<file path="config.mk">
export PLATFORM = ihp-sg13g2
export DESIGN_NAME = mfm_sector_sequencer
export DESIGN_NICKNAME = d
export VERILOG_FILES = /design/src/rtl/mfm_pkg.sv /design/src/rtl/mfm_crc16.sv /design/src/rtl/mfm_sector_sequencer.sv
export SDC_FILE = /design/constraint.sdc
export NUM_CORES = 1
export LEC_CHECK = 0
export BUFFER_PORTS_ARGS = -buffer_cell sg13g2_buf_2
export CAP_MARGIN = 20
export CORE_MARGIN = 24
export CORE_UTILIZATION = 55
export CTS_BUF_LIST = sg13g2_buf_4 sg13g2_buf_8 sg13g2_buf_16
export DETAILED_ROUTE_END_ITERATION = 7
export GPL_ROUTABILITY_DRIVEN = 0
export GPL_TIMING_DRIVEN = 0
export PLACE_DENSITY = 0.88
export SYNTH_ARGS = -nofsm -noshare
export SYNTH_HDL_FRONTEND = slang
export SYNTH_SLANG_ARGS = --single-unit
</file>
<file path="constraint.sdc">
create_clock -name clk_5 -period 3.9 [get_ports clk_5]
set_input_delay 0.195 -clock clk_5 [delete_from_list [all_inputs] [get_ports clk_5]]
set_output_delay 0.195 -clock clk_5 [all_outputs]
set_load 0.01 [all_outputs]
</file>
<file path="src/rtl/mfm_pkg.sv">
// mfm_pkg: shared MFM constants, state/status encodings and the CRC-CCITT byte step
// used by the sector sequencer and its optional CRC checker.
package mfm_pkg;

    localparam logic [15:0] SYNC_MFM = 16'h4489;
    localparam logic [7:0]  IDAM     = 8'hFE;
    localparam logic [7:0]  DAM      = 8'hF8;
    localparam logic [15:0] CRC_INIT = 16'hFFFF;
    localparam logic [15:0] CRC_POLY = 16'h1021;

    typedef enum logic [2:0] {
        ST_OK           = 3'd0,
        ST_ID_TIMEOUT   = 3'd1,
        ST_ID_CRC       = 3'd2,
        ST_DATA_TIMEOUT = 3'd3,
        ST_DATA_CRC     = 3'd4,
        ST_BAD_MARK     = 3'd5,
        ST_ABORTED      = 3'd6
    } status_e;

    typedef enum logic [2:0] {
        S_IDLE,
        S_HUNT_ID,
        S_READ_ID,
        S_HUNT_DATA,
        S_READ_DATA,
        S_FINISH
    } state_e;

    function automatic logic [15:0] crc16_byte(input logic [15:0] crc, input logic [7:0] data);
        logic [15:0] c;
        c = crc;
        for (int i = 7; i >= 0; i--) begin
            c = {c[14:0], 1'b0} ^ ((c[15] ^ data[i]) ? CRC_POLY : 16'h0000);
        end
        return c;
    endfunction

    // The three A1 sync bytes never reach byte_buffer as framed data, so they are folded into the preset.
    localparam logic [15:0] CRC_SYNC_PRESET =
        crc16_byte(crc16_byte(crc16_byte(CRC_INIT, 8'hA1), 8'hA1), 8'hA1);

endpackage

</file>
<file path="src/rtl/mfm_crc16.sv">
// mfm_crc16: byte-serial CRC-CCITT over a framed MFM field; flags a zero residue
// for the running CRC after the byte currently on data_i is absorbed.
module mfm_crc16
    import mfm_pkg::*;
(
    input  logic       clk_i,
    input  logic       rst_i,
    input  logic       clear_i,
    input  logic       enable_i,
    input  logic [7:0] data_i,
    output logic       residue_zero_o
);

    logic [15:0] crc_q, crc_d;

    always_comb begin
        crc_d = crc_q;
        if (clear_i) begin
            crc_d = CRC_SYNC_PRESET;
        end else if (enable_i) begin
            crc_d = crc16_byte(crc_q, data_i);
        end
    end

    always_ff @(posedge clk_i or posedge rst_i) begin
        if (rst_i) begin
            crc_q <= CRC_SYNC_PRESET;
        end else begin
            crc_q <= crc_d;
        end
    end

    // Look-ahead so the sequencer can decide on the same cycle it samples the last CRC byte.
    assign residue_zero_o = (crc16_byte(crc_q, data_i) == 16'h0000);

endmodule

</file>
<file path="src/rtl/mfm_sector_sequencer.sv">
// mfm_sector_sequencer: hunts the A1 sync, matches the ID field, streams the data field.
// Build option MFM_CRC_CHECK_EN adds CRC verification of ID and data fields.
module mfm_sector_sequencer
    import mfm_pkg::*;
#(
    parameter int SECTOR_BYTES     = 512,
    parameter int ID_TIMEOUT_CELLS = 200000,
    parameter int DATA_GAP_CELLS   = 1024
) (
    input  logic        clk_5,
    input  logic        reset,
    input  logic        start,
    input  logic        abort,
    input  logic [9:0]  target_cyl,
    input  logic [2:0]  target_head,
    input  logic [7:0]  target_sector,
    input  logic [15:0] mfm_buffer,
    input  logic [7:0]  byte_buffer,
    output logic        busy,
    output logic        done,
    output logic [2:0]  status,
    output logic [7:0]  data_out,
    output logic        data_valid
);

    localparam int IDT_W = $clog2(ID_TIMEOUT_CELLS);
    localparam int GAP_W = $clog2(DATA_GAP_CELLS);
    localparam int IDX_W = ($clog2(SECTOR_BYTES + 3) > 3) ? $clog2(SECTOR_BYTES + 3) : 3;

    localparam logic [IDT_W-1:0] ID_LAST        = IDT_W'(ID_TIMEOUT_CELLS - 1);
    localparam logic [GAP_W-1:0] GAP_LAST       = GAP_W'(DATA_GAP_CELLS - 1);
    localparam logic [IDX_W-1:0] ID_LAST_BYTE   = IDX_W'(5);
    localparam logic [IDX_W-1:0] DATA_LAST_BYTE = IDX_W'(SECTOR_BYTES + 2);

    state_e           state_q, state_d;
    status_e          status_q, status_d;
    logic [IDT_W-1:0] id_timer_q, id_timer_d;
    logic [GAP_W-1:0] gap_timer_q, gap_timer_d;
    logic [3:0]       phase_q, phase_d;
    logic [IDX_W-1:0] byte_idx_q, byte_idx_d;
    logic             id_match_q, id_match_d;
    logic [7:0]       data_out_q, data_out_d;
    logic             data_valid_q, data_valid_d;

    logic sample;
    logic sync_seen;
    logic crc_ok;

    assign sample    = (phase_q == 4'hF);
    assign sync_seen = (mfm_buffer == SYNC_MFM);

`ifdef MFM_CRC_CHECK_EN
    logic crc_clear;
    logic crc_enable;

    assign crc_clear  = (state_q == S_HUNT_ID) || (state_q == S_HUNT_DATA);
    assign crc_enable = sample && ((state_q == S_READ_ID) || (state_q == S_READ_DATA));

    mfm_crc16 u_crc (
        .clk_i          (clk_5),
        .rst_i          (reset),
        .clear_i        (crc_clear),
        .enable_i       (crc_enable),
        .data_i         (byte_buffer),
        .residue_zero_o (crc_ok)
    );
`else
    assign crc_ok = 1'b1;
`endif

    always_comb begin
        // NOTE: every _d gets its hold value first, so no path through the case can infer a latch.
        state_d      = state_q;
        status_d     = status_q;
        id_timer_d   = id_timer_q;
        gap_timer_d  = gap_timer_q;
        phase_d      = phase_q + 4'd1;
        byte_idx_d   = byte_idx_q;
        id_match_d   = id_match_q;
        data_out_d   = data_out_q;
        data_valid_d = 1'b0;

        unique case (state_q)
            S_IDLE: begin
                if (start) begin
                    state_d    = S_HUNT_ID;
                    id_timer_d = '0;
                end
            end
            S_HUNT_ID: begin
                id_timer_d = (id_timer_q == ID_LAST) ? id_timer_q : id_timer_q + IDT_W'(1);
                if (sync_seen) begin
                    state_d    = S_READ_ID;
                    phase_d    = '0;
                    byte_idx_d = '0;
                    id_match_d = 1'b1;
                end else if (id_timer_q == ID_LAST) begin
                    state_d  = S_FINISH;
                    status_d = ST_ID_TIMEOUT;
                end
            end
            S_READ_ID: begin
                if (sample) begin
                    byte_idx_d = byte_idx_q + IDX_W'(1);
                    if (byte_idx_q == IDX_W'(0) && byte_buffer != IDAM) begin
                        state_d = S_HUNT_ID;
                    end else if (byte_idx_q == IDX_W'(1)) begin
                        id_match_d = id_match_q & (byte_buffer == target_cyl[7:0]);
                    end else if (byte_idx_q == IDX_W'(2)) begin
                        id_match_d = id_match_q &
                                     (byte_buffer == {target_cyl[9:8], 3'b000, target_head});
                    end else if (byte_idx_q == IDX_W'(3)) begin
                        id_match_d = id_match_q & (byte_buffer == target_sector);
                    end else if (byte_idx_q == ID_LAST_BYTE) begin
                        if (!crc_ok) begin
                            state_d  = S_FINISH;
                            status_d = ST_ID_CRC;
                        end else if (!id_match_q) begin
                            state_d = S_HUNT_ID;
                        end else begin
                            state_d     = S_HUNT_DATA;
                            gap_timer_d = '0;
                        end
                    end
                end
            end
            S_HUNT_DATA: begin
                gap_timer_d = (gap_timer_q == GAP_LAST) ? gap_timer_q : gap_timer_q + GAP_W'(1);
                if (sync_seen) begin
                    state_d    = S_READ_DATA;
                    phase_d    = '0;
                    byte_idx_d = '0;
                end else if (gap_timer_q == GAP_LAST) begin
                    state_d  = S_FINISH;
                    status_d = ST_DATA_TIMEOUT;
                end
            end
            S_READ_DATA: begin
                if (sample) begin
                    byte_idx_d = byte_idx_q + IDX_W'(1);
                    if (byte_idx_q == IDX_W'(0)) begin
                        if (byte_buffer != DAM) begin
                            state_d  = S_FINISH;
                            status_d = ST_BAD_MARK;
                        end
                    end else if (byte_idx_q <= IDX_W'(SECTOR_BYTES)) begin
                        data_out_d   = byte_buffer;
                        data_valid_d = 1'b1;
                    end else if (byte_idx_q == DATA_LAST_BYTE) begin
                        state_d  = S_FINISH;
                        status_d = crc_ok ? ST_OK : ST_DATA_CRC;
                    end
                end
            end
            S_FINISH: begin
                state_d = S_IDLE;
            end
            default: begin
                state_d = S_IDLE;
            end
        endcase

        // Abort overrides whatever the active state decided this cycle, including a payload strobe.
        if (abort && state_q != S_IDLE && state_q != S_FINISH) begin
            state_d      = S_FINISH;
            status_d     = ST_ABORTED;
            data_out_d   = data_out_q;
            data_valid_d = 1'b0;
        end
    end

    always_ff @(posedge clk_5 or posedge reset) begin
        // NOTE: sequential state is updated with non-blocking assignments only.
        if (reset) begin
            state_q      <= S_IDLE;
            status_q     <= ST_OK;
            id_timer_q   <= '0;
            gap_timer_q  <= '0;
            phase_q      <= '0;
            byte_idx_q   <= '0;
            id_match_q   <= 1'b0;
            data_out_q   <= '0;
            data_valid_q <= 1'b0;
        end else begin
            state_q      <= state_d;
            status_q     <= status_d;
            id_timer_q   <= id_timer_d;
            gap_timer_q  <= gap_timer_d;
            phase_q      <= phase_d;
            byte_idx_q   <= byte_idx_d;
            id_match_q   <= id_match_d;
            data_out_q   <= data_out_d;
            data_valid_q <= data_valid_d;
        end
    end

    assign busy       = (state_q != S_IDLE) && (state_q != S_FINISH);
    assign done       = (state_q == S_FINISH);
    assign status     = status_q;
    assign data_out   = data_out_q;
    assign data_valid = data_valid_q;

endmodule
</file>
# Word-level counts from Yosys, hierarchy flattened
# Cells that the tools add are included.
[word_totals] regBits=58 word_cells=148 out_inout_bits=14 in_bits=49
[classes] n_reduce_logical=21 mux=58 eq_ne=50 bitwise_logic=5 n_addsub=4 n_lt_le_gt_ge=1
[op_table] cell="$mux W10" count=10
[op_table] cell="$mux W3" count=26
[op_table] cell="$ne A4 B4 Y1 const B" count=10
[op_table] cell="$pmux W10 S2" count=2
[op_table] cell="$mux W18" count=2
[op_table] cell="$pmux W18 S2" count=1
[op_table] cell="$eq A8 B8 Y1" count=3
[op_table] cell="$ne A3 B3 Y1 const B" count=8
[op_table] cell="$ne A2 B2 Y1 const B" count=11
[op_table] cell="$add A10 B1 Y10 const B" count=2
[op_table] cell="$eq A10 B10 Y1 const B" count=2
[op_table] cell="$eq A10 B2 Y1 const B" count=2
[op_table] cell="$add A18 B1 Y18 const B" count=1
[op_table] cell="$eq A18 B18 Y1 const B" count=1
[op_table] cell="$reduce_and A9 Y1" count=2
[op_table] cell="$eq A16 B15 Y1 const B" count=1
[op_table] cell="$ne A8 B8 Y1 const B" count=2
[op_table] cell="$pmux W3 S5" count=1
[op_table] cell="$reduce_and A12 Y1" count=1
[op_table] cell="$mux W1" count=11
[op_table] cell="$eq A10 B1 Y1 const B" count=1
[op_table] cell="$eq A10 B3 Y1 const B" count=1
[op_table] cell="$le A10 B10 Y1 const B" count=1
[op_table] cell="$logic_not A10 Y1" count=1
[op_table] cell="20 further kinds" count=36

# Depth between registers and ports, before layout
# Gate-level depths: netlist (run 1).
[logic_depth] ltp_word=9 depth_mapped=10 depth_no_buf=7

# Least setup slack after synthesis (run 1)
# No wires, ideal clock.
[synth_timing] path_type="flip-flop to flip-flop" start="reg phase_q[0]" end="reg byte_idx_q[9]" n_path_buf=2 synth_period_minus_slack_ns=1.477 slack_ns=2.423 arrival_time_ns=1.355 required_time_ns=3.778 stages_incl_launch_ff=10 cell_sequence="dfrbpq_1 buf_8 nand4_1 nor4_2 and4_1 buf_8 nand4_1 or2_1 a21oi_2 a21oi_2"
[synth_via] elab_chain_len=3
[synth_rtl] element="start, declared" line_no="mfm_sector_sequencer.sv:39" rtl="logic [3:0] phase_q, phase_d;"
[synth_rtl] element="start signal, assigned" line_no="mfm_sector_sequencer.sv:189" rtl="phase_q <= phase_d;"
[synth_rtl] element="$eq A4 B4 Y1" line_no="mfm_sector_sequencer.sv:49" rtl="assign sample = (phase_q == 4'hF);"
[synth_rtl] element="$ne A2 B1 Y1 (no line)"
[synth_rtl] element="$reduce_and A3 Y1 (no line)"
[synth_rtl] element="end signal, assigned" line_no="mfm_sector_sequencer.sv:190" rtl="byte_idx_q <= byte_idx_d;"
[synth_rtl] element="end, declared" line_no="mfm_sector_sequencer.sv:40" rtl="logic [IDX_W-1:0] byte_idx_q, byte_idx_d;"
# No other way between the ends.
# A chain may end at the register's enable or synchronous reset.

# Final worst setup path (run 1)
[layout_timing] start="reg byte_idx_q[2]" end="reg id_match_q"
[layout_via] elab_chain_len=6 word_cells_on_any_way=13 classes_between="eq/ne: 5; mux: 5; reduce/logical: 3"
[layout_rtl] element="$eq A10 B2 Y1" line_no="mfm_sector_sequencer.sv:109" rtl="end else if (byte_idx_q == IDX_W'(2)) begin"
[layout_rtl] element="$mux W1" line_no="mfm_sector_sequencer.sv:109"
[layout_rtl] element="$mux W1" line_no="mfm_sector_sequencer.sv:107" rtl="end else if (byte_idx_q == IDX_W'(1)) begin"
[layout_rtl] element="$mux W1" line_no="mfm_sector_sequencer.sv:105" rtl="if (byte_idx_q == IDX_W'(0) && byte_buffer != IDAM) begin"
[layout_rtl] element="$mux W1" line_no="mfm_sector_sequencer.sv:103" rtl="if (sample) begin"
[layout_rtl] element="$pmux W1 S2" line_no="mfm_sector_sequencer.sv:83" rtl="unique case (state_q)"
[layout_rtl] element="end signal, assigned" line_no="mfm_sector_sequencer.sv:191" rtl="id_match_q <= id_match_d;"
[layout_rtl] element="end, declared" line_no="mfm_sector_sequencer.sv:41" rtl="logic id_match_q, id_match_d;"
# Several ways; a longest one is shown, not always the timed one. The select of a mux whose other input is x is not followed.

==> summary.md, run 1 <==
| Metric | Value |
|---|---|
| Status | complete, but fails checks |
| Failing checks | max-fanout violations |
| Minimum clock period | 1.95 ns |
| Reg-to-Reg End | id_match_q |
| Initial drt markers | 287 |
| Sink Count | 58 |
| Final setup fails | 0 |
| Leak | 0.276 uW |
| Hold Path Depth | 5 |
| Vias after detailed routing | 3572 |
| Rows | 28 |
| Nets | 589 |
| Top delay family on crit path | simple AND/OR/NAND/NOR gates |
| Syn_area_per_cell | 15.1 um^2 |
| Most frequent cells in the layout | buf_2, dfrbpq_1, o21ai_1 |
| Reg2Reg Depth | 11 |
| Clock Latency Late Sink | 0.46 ns |
| Initial Utilization | 0.566 |
| Post-synthesis cell type count | 31 |
| TritonCTS clock tree | built |
| Worst vdd ir | 0.00498 V |
| Mean number of vias per cell | 6.57 |
| Rel. slew slack | 0.853 |
| Total GRT Usage | 0.0859 |
| Mapped Area | 6470 um^2 |
| Worst endpoint required time | 4.23 ns |
| Hold Path Class | input pin to flip-flop |
| Sequential-to-total area share from yosys stat | 0.439 |
| RSZ-0062 raised after global routing | false |
| Pins over their fanout limit | 1 |
| Commonest non-fill, non-tap cell in the layout | buf_2 |
| Die area | 24500 um^2 |
| Worst-path fanout max | 8 |
| Most common flop cell mapped by yosys | dfrbpq_1 |
| Clock Tree Buf Depth | 2 |
| First-pass GRT wire length | 23200 um |
| Placed cells | 513 |
| Hold path startpoint | start |
| Ports | 63 |
| Clock transition at path regs | 0.03 ns |
| Finished Core Util | 0.709 |
| Clk root buf | buf_4 |
| DP Wirelength | 10800 um |
| Initial antenna violation count | 0 |
| IO buf count | 61 |
| CP peak stage delay | 0.34 ns |
| Setup Buffers After CTS | 0 |
| Final setup skew | 0.00931 ns |
| H-tree depth | 4 |
| Max-slew violations | 0 |
| Dpl cell area | 7200 um^2 |
| Pre-CTS WS | 2.05 ns |
| DR pass1 iterations | 4 |
| Fin. Hold Viols | 0 |
| Worst r2r src | byte_idx_q[2] |
| CTS buffer count | 17 |
| Worst-margin pin slew | 0.368 ns |
| Setup TNS | 0 ns |
| Die height | 156 um |
| Data arrival, critical path | 2.28 ns |
| Crit Path Class | flip-flop to flip-flop |
| Worst reg2reg setup slack | 1.95 ns |
| Ys Warns | 1 |
| Slowest-stage cell, CP | nor4_1 |
| DIE WIDTH | 156 um |
| Max-Cap Viols | 0 |
| Cells after synthesis | 428 |
| Layout Cells excl Fill | 544 |
| Largest net degree at the start of global routing | 17 |
| Post-DR wirelength/cell | 27.5 um |
| Pwr per Cell Area | 280 nW/um^2 |
| Synthesis-to-layout area growth | 25.2% |
| # diodes | 0 |
| # Taps | 0 |
| Final Worst Setup Slack | 1.95 ns |
| Hold path endpoint | state_q[0] |
| Grt ovf | 0 |
| Synthesized flop and latch total | 58 |
| Crit. End Element | flip-flop |
| Total DRC errors in the routed layout | 0 |
| Post-Syn Nets | 477 |
| Highest clock rate | 512 MHz |
| Vias in the first global route | 3407 |
| Critical path cell sequence | buf_8, nor4_1, and2_1, buf_2, buf_8, buf_1, nand3_1, nand4_1, xnor2_1, nand4_1, o21ai_1 |
| Core area | 11400 um^2 |
| Share of cells above drive strength 1 | 0.184 |
| Antenna-violating nets left | 0 |
| WL final | 15000 um |
| Worst Path Buf+Inv | 4 |
| Final Cell Area | 8100 um^2 |
| Worst setup SP type | flip-flop |
| Final period utilization | 0.501 |
## logic make-up after synthesis
family,Yosys count,share of synthesized area
AOI/OAI and AO/OA,75,0.110
xor gates and xnor gates,27,0.0606
buffers and inverters,49,0.0648
DFF,58,0.439
muxes,12,0.0336
and+or+nand+nor,207,0.292
## through the flow
step	total power [uW]	hold slack, ns
detailed placement	1390	0.299
floorplan	1250	0.270
global placement	1350	0.282
global route	2360	0.0596
finish	2270	0.0659
CTS	2270	0.0563
## sequential cells by signal, summed over array words and instances, names as in the netlist
| register | cells |
|---|---|
| id_timer_q | 18 |
| byte_idx_q | 10 |
| gap_timer_q | 10 |
| data_out | 8 |
| phase_q | 4 |
| state_q | 3 |
| status | 3 |
| data_valid | 1 |
| id_match_q | 1 |
## where the power goes
group          switching [uW]  internal (uW)
logic                     269            186
clock network             231            631
registers                40.7            909
total                     541           1730
## routing by layer
layer	GRT usage	routed length [um]
Metal4	0.00340	1130
Metal5	0	0
Metal3	0.117	5820
Metal2	0.238	8020
## worst register-to-register path, stage delays in order (launching register included)
cell and delay [ns]:
dfrbpq_1 0.18, buf_8 0.08, nor4_1 0.34, and2_1 0.17, buf_2 0.10, buf_8 0.08
buf_1 0.16, nand3_1 0.17, nand4_1 0.13, xnor2_1 0.13, nand4_1 0.17, o21ai_1 0.12
## cell usage after synthesis, types with 3 or more instances
master | count | share of area
o21ai_1 | 46 | 0.064
a22oi_1 | 5 | 0.0084
nor2b_1 | 11 | 0.015
or2_1 | 5 | 0.0070
nand2_1 | 34 | 0.038
nand2b_1 | 13 | 0.018
and3_1 | 3 | 0.0059
mux2_1 | 12 | 0.034
nand3b_1 | 3 | 0.0059
and2_1 | 12 | 0.017
xor2_1 | 12 | 0.027
nand4_1 | 18 | 0.030
nor4_1 | 10 | 0.017
dfrbpq_1 | 58 | 0.44
buf_2 | 7 | 0.0098
xnor2_1 | 15 | 0.034
nor2_1 | 42 | 0.047
inv_1 | 21 | 0.018
buf_1 | 15 | 0.017
and4_1 | 5 | 0.011
a21o_1 | 3 | 0.0059
a21oi_1 | 19 | 0.027
nand3_1 | 35 | 0.049
nor4_2 | 3 | 0.010
buf_8 | 5 | 0.018
nor3_1 | 9 | 0.013
## repair_timing
| item | CTS | global route |
|---|---|---|
| hold buffers | 8 | 0 |
| resized for setup | 0 | 0 |
| hold endpoints to repair | 8 | 0 |
## worst max path at each step
stage / start / endpoint / cells past startpoint
after global routing: byte_idx_q[0] / gap_timer_q[5] / 12
after CTS: byte_idx_q[0] / gap_timer_q[8] / 12
after detailed placement: byte_idx_q[0] / gap_timer_q[8] / 12
after floorplan: phase_q[0] / byte_idx_q[9] / 9
after global placement: reset / byte_idx_q[6] / 2
final: byte_idx_q[2] / id_match_q / 11
## area by class of cell
type	instances	area (um^2)
sequential	58	2840
fill	496	3330
multi-input combinational	321	3210
buffer	28	305
clock buffer	17	740
clock inverter	6	32.7
inverter	21	114
timing repair buffer	93	858
Power figures use the tool's default switching activity.
==> run 2, diff against run 1 <==
--- a/config.mk
+++ b/config.mk
@@ -5,15 +5,16 @@
 export SDC_FILE = /design/constraint.sdc
 export NUM_CORES = 1
 export LEC_CHECK = 0
+export ABC_AREA = 1
 export BUFFER_PORTS_ARGS = -buffer_cell sg13g2_buf_2
 export CAP_MARGIN = 20
 export CORE_MARGIN = 24
-export CORE_UTILIZATION = 55
+export CORE_UTILIZATION = 52
 export CTS_BUF_LIST = sg13g2_buf_4 sg13g2_buf_8 sg13g2_buf_16
 export DETAILED_ROUTE_END_ITERATION = 7
 export GPL_ROUTABILITY_DRIVEN = 0
 export GPL_TIMING_DRIVEN = 0
-export PLACE_DENSITY = 0.88
+export PLACE_DENSITY = 0.87
 export SYNTH_ARGS = -nofsm -noshare
 export SYNTH_HDL_FRONTEND = slang
 export SYNTH_SLANG_ARGS = --single-unit
==> constraint.sdc (replaced) <==
create_clock -name clk_5 -period 1.62 [get_ports clk_5]
set_input_delay 0.081 -clock clk_5 [delete_from_list [all_inputs] [get_ports clk_5]]
set_output_delay 0.081 -clock clk_5 [all_outputs]
set_load 0.01 [all_outputs]
==> run 2 against run 1 <==
Register-to-register slack got worse by 1.9 ns; utilization down 2.2 points; die area up 5.0%; largest power group unchanged; final cell count rose by 14%; critical endpoint is now status[1]; maximum frequency increased by 27%; critical path type unchanged; non-clock buffer count down 4; the flow still finishes with violations (max-fanout violations).
==> summary.md, run 2 <==
| Metric | Value |
|---|---|
| Commonest non-fill, non-tap cell in the layout | nand2_1 |
| Total GRT Usage | 0.0773 (-0.00868) |
| Synth top cells by count | nand2_1, inv_1, dfrbpq_1 |
| Status | complete, but fails checks |
| Die height | 160 um (+2.5%) |
| Most frequent cell after synthesis | nand2_1 |
| Largest area contributor in the netlist | dfrbpq_1 |
| Vias after detailed routing | 3806 (+6.6%) |
| Synthesized flop and latch total | 58 (unchanged) |
| Failing checks | max-fanout violations |
| Highest clock rate | 651 MHz (+27%) |
| Share of cells above drive strength 1 | 0.297 (+0.114) |
| Worst-path fanout max | 4 (-4) |
| Crit. End Element | flip-flop |
| Hold path startpoint | target_sector[5] |
| Max-slew violations | 0 (unchanged) |
| Fin. Hold Viols | 0 (unchanged) |
| Synthesis-to-layout area growth | 28.7% |
| Leak | 0.311 uW (+13%) |
| Finished Core Util | 0.687 (-0.0223) |
| Largest reg by FF count | id_timer_q |
| Cells after synthesis | 490 (+14%) |
| WL final | 14900 um (-0.53%) |
| Clk root buf | buf_4 |
| Setup TNS | 0 ns (unchanged) |
| Pins over their fanout limit | 1 (unchanged) |
| Post-DR wirelength/cell | 23.9 um (-13%) |
| Share of the synthesized area in the top cell type | 0.433 (-0.00632) |
| Slowest-stage cell, CP | dfrbpq_1 |
| Largest net degree at the start of global routing | 17 (unchanged) |
| Mapped Area | 6570 um^2 (+1.5%) |
| Final setup skew | 0.00258 ns (-0.00673 ns) |
| Worst vdd ir | 0.0166 V (+230%) |
| Worst Path Buf+Inv | 3 (-1) |
| Regs by FF count | id_timer_q: 18 flops, byte_idx_q: 10 flops, gap_timer_q: 10 flops |
| Worst setup SP type | flip-flop |
| Rows | 29 (+3.6%) |
| DR pass1 iterations | 4 (unchanged) |
| Worst setup path startpoint | id_timer_q[7] |
| Antenna-violating nets left | 0 (unchanged) |
| Vias in the first global route | 3585 (+5.2%) |
| Number of flip-flops in the largest register | 18 (unchanged) |
| Data arrival, critical path | 1.87 ns (-0.41 ns) |
| # diodes | 0 (unchanged) |
| Grt ovf | 0 (unchanged) |
| Crit Path Class | flip-flop to flip-flop |
| Nets | 667 (+13%) |
| Rel. slew slack | 0.871 (+0.0178) |
| Max-Cap Viols | 0 (unchanged) |
| Synth area leaders | dfrbpq_1, nand2_1, nand3_1 |
| Critical path cell sequence | inv_1, nand4_1, nor4_2, buf_1, buf_1, nand3_1, a21oi_1, nand3_1, nor2b_2, nand2_2, nor2b_1, nor2_1 |
| Final period utilization | 0.948 (+0.446) |
| Clock Tree Buf Depth | 2 (unchanged) |
| Ports | 63 (unchanged) |
| Initial Utilization | 0.533 (-0.0329) |
| Hold Path Class | input pin to flip-flop |
| DP Wirelength | 10700 um (-1.2%) |
| Clock Latency Late Sink | 0.45 ns (about the same) |
| Placed cells | 568 (+11%) |
| RSZ-0062 raised after global routing | true |
| Minimum clock period | 1.54 ns (-0.420 ns) |
| TritonCTS clock tree | built |
| Clock transition at path regs | 0.03 ns (about the same) |
| Ys Warns | 1 (unchanged) |
| Syn_area_per_cell | 13.4 um^2 (-11%) |
| Most frequent cells in the layout | nand2_1, buf_2, inv_1 |
| DIE WIDTH | 160 um (+2.5%) |
| Core area | 12300 um^2 (+7.7%) |
| Mean number of vias per cell | 6.12 (-6.8%) |
| Post-Syn Nets | 539 (+13%) |
| Top delay family on crit path | simple AND/OR/NAND/NOR gates |
| Worst endpoint required time | 1.96 ns (-2.27 ns) |
| Pwr per Cell Area | 764 nW/um^2 (+170%) |
| IO buf count | 62 (+1.6%) |
| Worst r2r src | id_timer_q[7] |
| Post-synthesis cell type count | 28 (-9.7%) |
| Final hold slack | 0.0407 ns (-0.0251 ns) |
| Sequential-to-total area share from yosys stat | 0.433 (-0.00632) |
| Initial antenna violation count | 0 (unchanged) |
| Final Power | 6460 uW (+180%) |
| Die area | 25700 um^2 (+5.0%) |
| Sink Count | 58 (unchanged) |
| CTS buffer count | 17 (unchanged) |
| First-pass GRT wire length | 22900 um (-1.6%) |
| Most common flop cell mapped by yosys | dfrbpq_1 |
| Final setup fails | 0 (unchanged) |
| Worst-margin pin slew | 0.324 ns (-0.0445 ns) |
| Layout Cells excl Fill | 622 (+14%) |
| # Taps | 0 (unchanged) |
| H-tree depth | 4 (unchanged) |
| Total DRC errors in the routed layout | 0 (unchanged) |
| CP peak stage delay | 0.18 ns (-0.16 ns) |
| Initial drt markers | 326 (+14%) |
run 2: cell count changes in the layout (fill, tap and decap cells not counted), sizes merged, moves of 8 or more:
| cell | change |
|---|---|
| a21oi | +8 |
| nor3 | +14 |
| mux2 | -12 |
| nor4 | -8 |
| and2 | -10 |
| xor2 | -12 |
| xnor2 | -12 |
| nand4 | -8 |
| o21ai | -10 |
| inv | +53 |
| nor2 | +20 |
| nand2 | +77 |
run 2: area by class of cell:
type | count | area (um^2)
clock inverter | 6 | 32.7
inverter | 74 | 450
clock buffer | 17 | 740
multi-input combinational | 350 | 3200
sequential | 58 | 2860
buffer | 8 | 132
timing repair buffer | 109 | 1040
fill | 573 | 3860
run 2: through the flow:
stage,instance area (um^2),setup slack [ns]
3_3_place_gp,7130,-0.107
2_1_floorplan,6570,0.296
4_1_cts,8220,0.00252
5_1_grt,8450,-0.0186
6_report,8450,0.0849
3_5_place_dp,7240,-0.139
run 2: path summary, 6_finish.rpt:
path	to	slack, ns	cells past startpoint
max	status[1]	0.08	12
min	id_match_q	0.04	8
max reg2reg	status[1]	0.08	12
min reg2reg	phase_q[0]	0.28	1
max in group asynchronous	id_timer_q[4]	1.05	5
min in group asynchronous	phase_q[3]	0.14	4
run 2: what timing repair did:
item | in CTS | in global routing
pin swaps | 1 | 16
resized for setup | 8 | 26
gates cloned | 0 | 0
hold buffers | 10 | 0
setup buffers | 2 | 20
hold endpoints to repair | 11 | 0
setup endpoints to repair | 23 | 35
run 2: power breakdown:
group          switching [uW]  internal [uW]  total, uW
sequential                104           2310       2410
clock                     545           1520       2060
combinational            1200            786       1980
run 2: layer usage:
metal / global-route usage / routed length, um / up-vias / share of wire
Metal3: 0.110 / 5710 / 165 / 0.38
Metal4: 0.00315 / 927 / 2 / 0.062
Metal5: 0 / 23 / - / 0.0015
Metal1: - / - / 1895 / -
Metal2: 0.208 / 8230 / 1744 / 0.55
run 2: worst register-to-register path, delay by kind of cell, from the launching register on:
family,cells,stage delay [ns]
flip-flops,1,0.18
buffers and inverters,3,0.27
AO/OA/AOI/OAI,1,0.11
AND/OR/NAND/NOR,8,0.85
run 2: cell families (layout without fill, tap and decap cells):
kind of cell              Yosys count  count (layout)  synth area share
AOI/OAI and AO/OA                  69              69            0.0984
xor gates and xnor gates            3               3           0.00663
buffers and inverters              82             214            0.0868
DFF                                58              58             0.433
and+or+nand+nor                   278             278             0.376
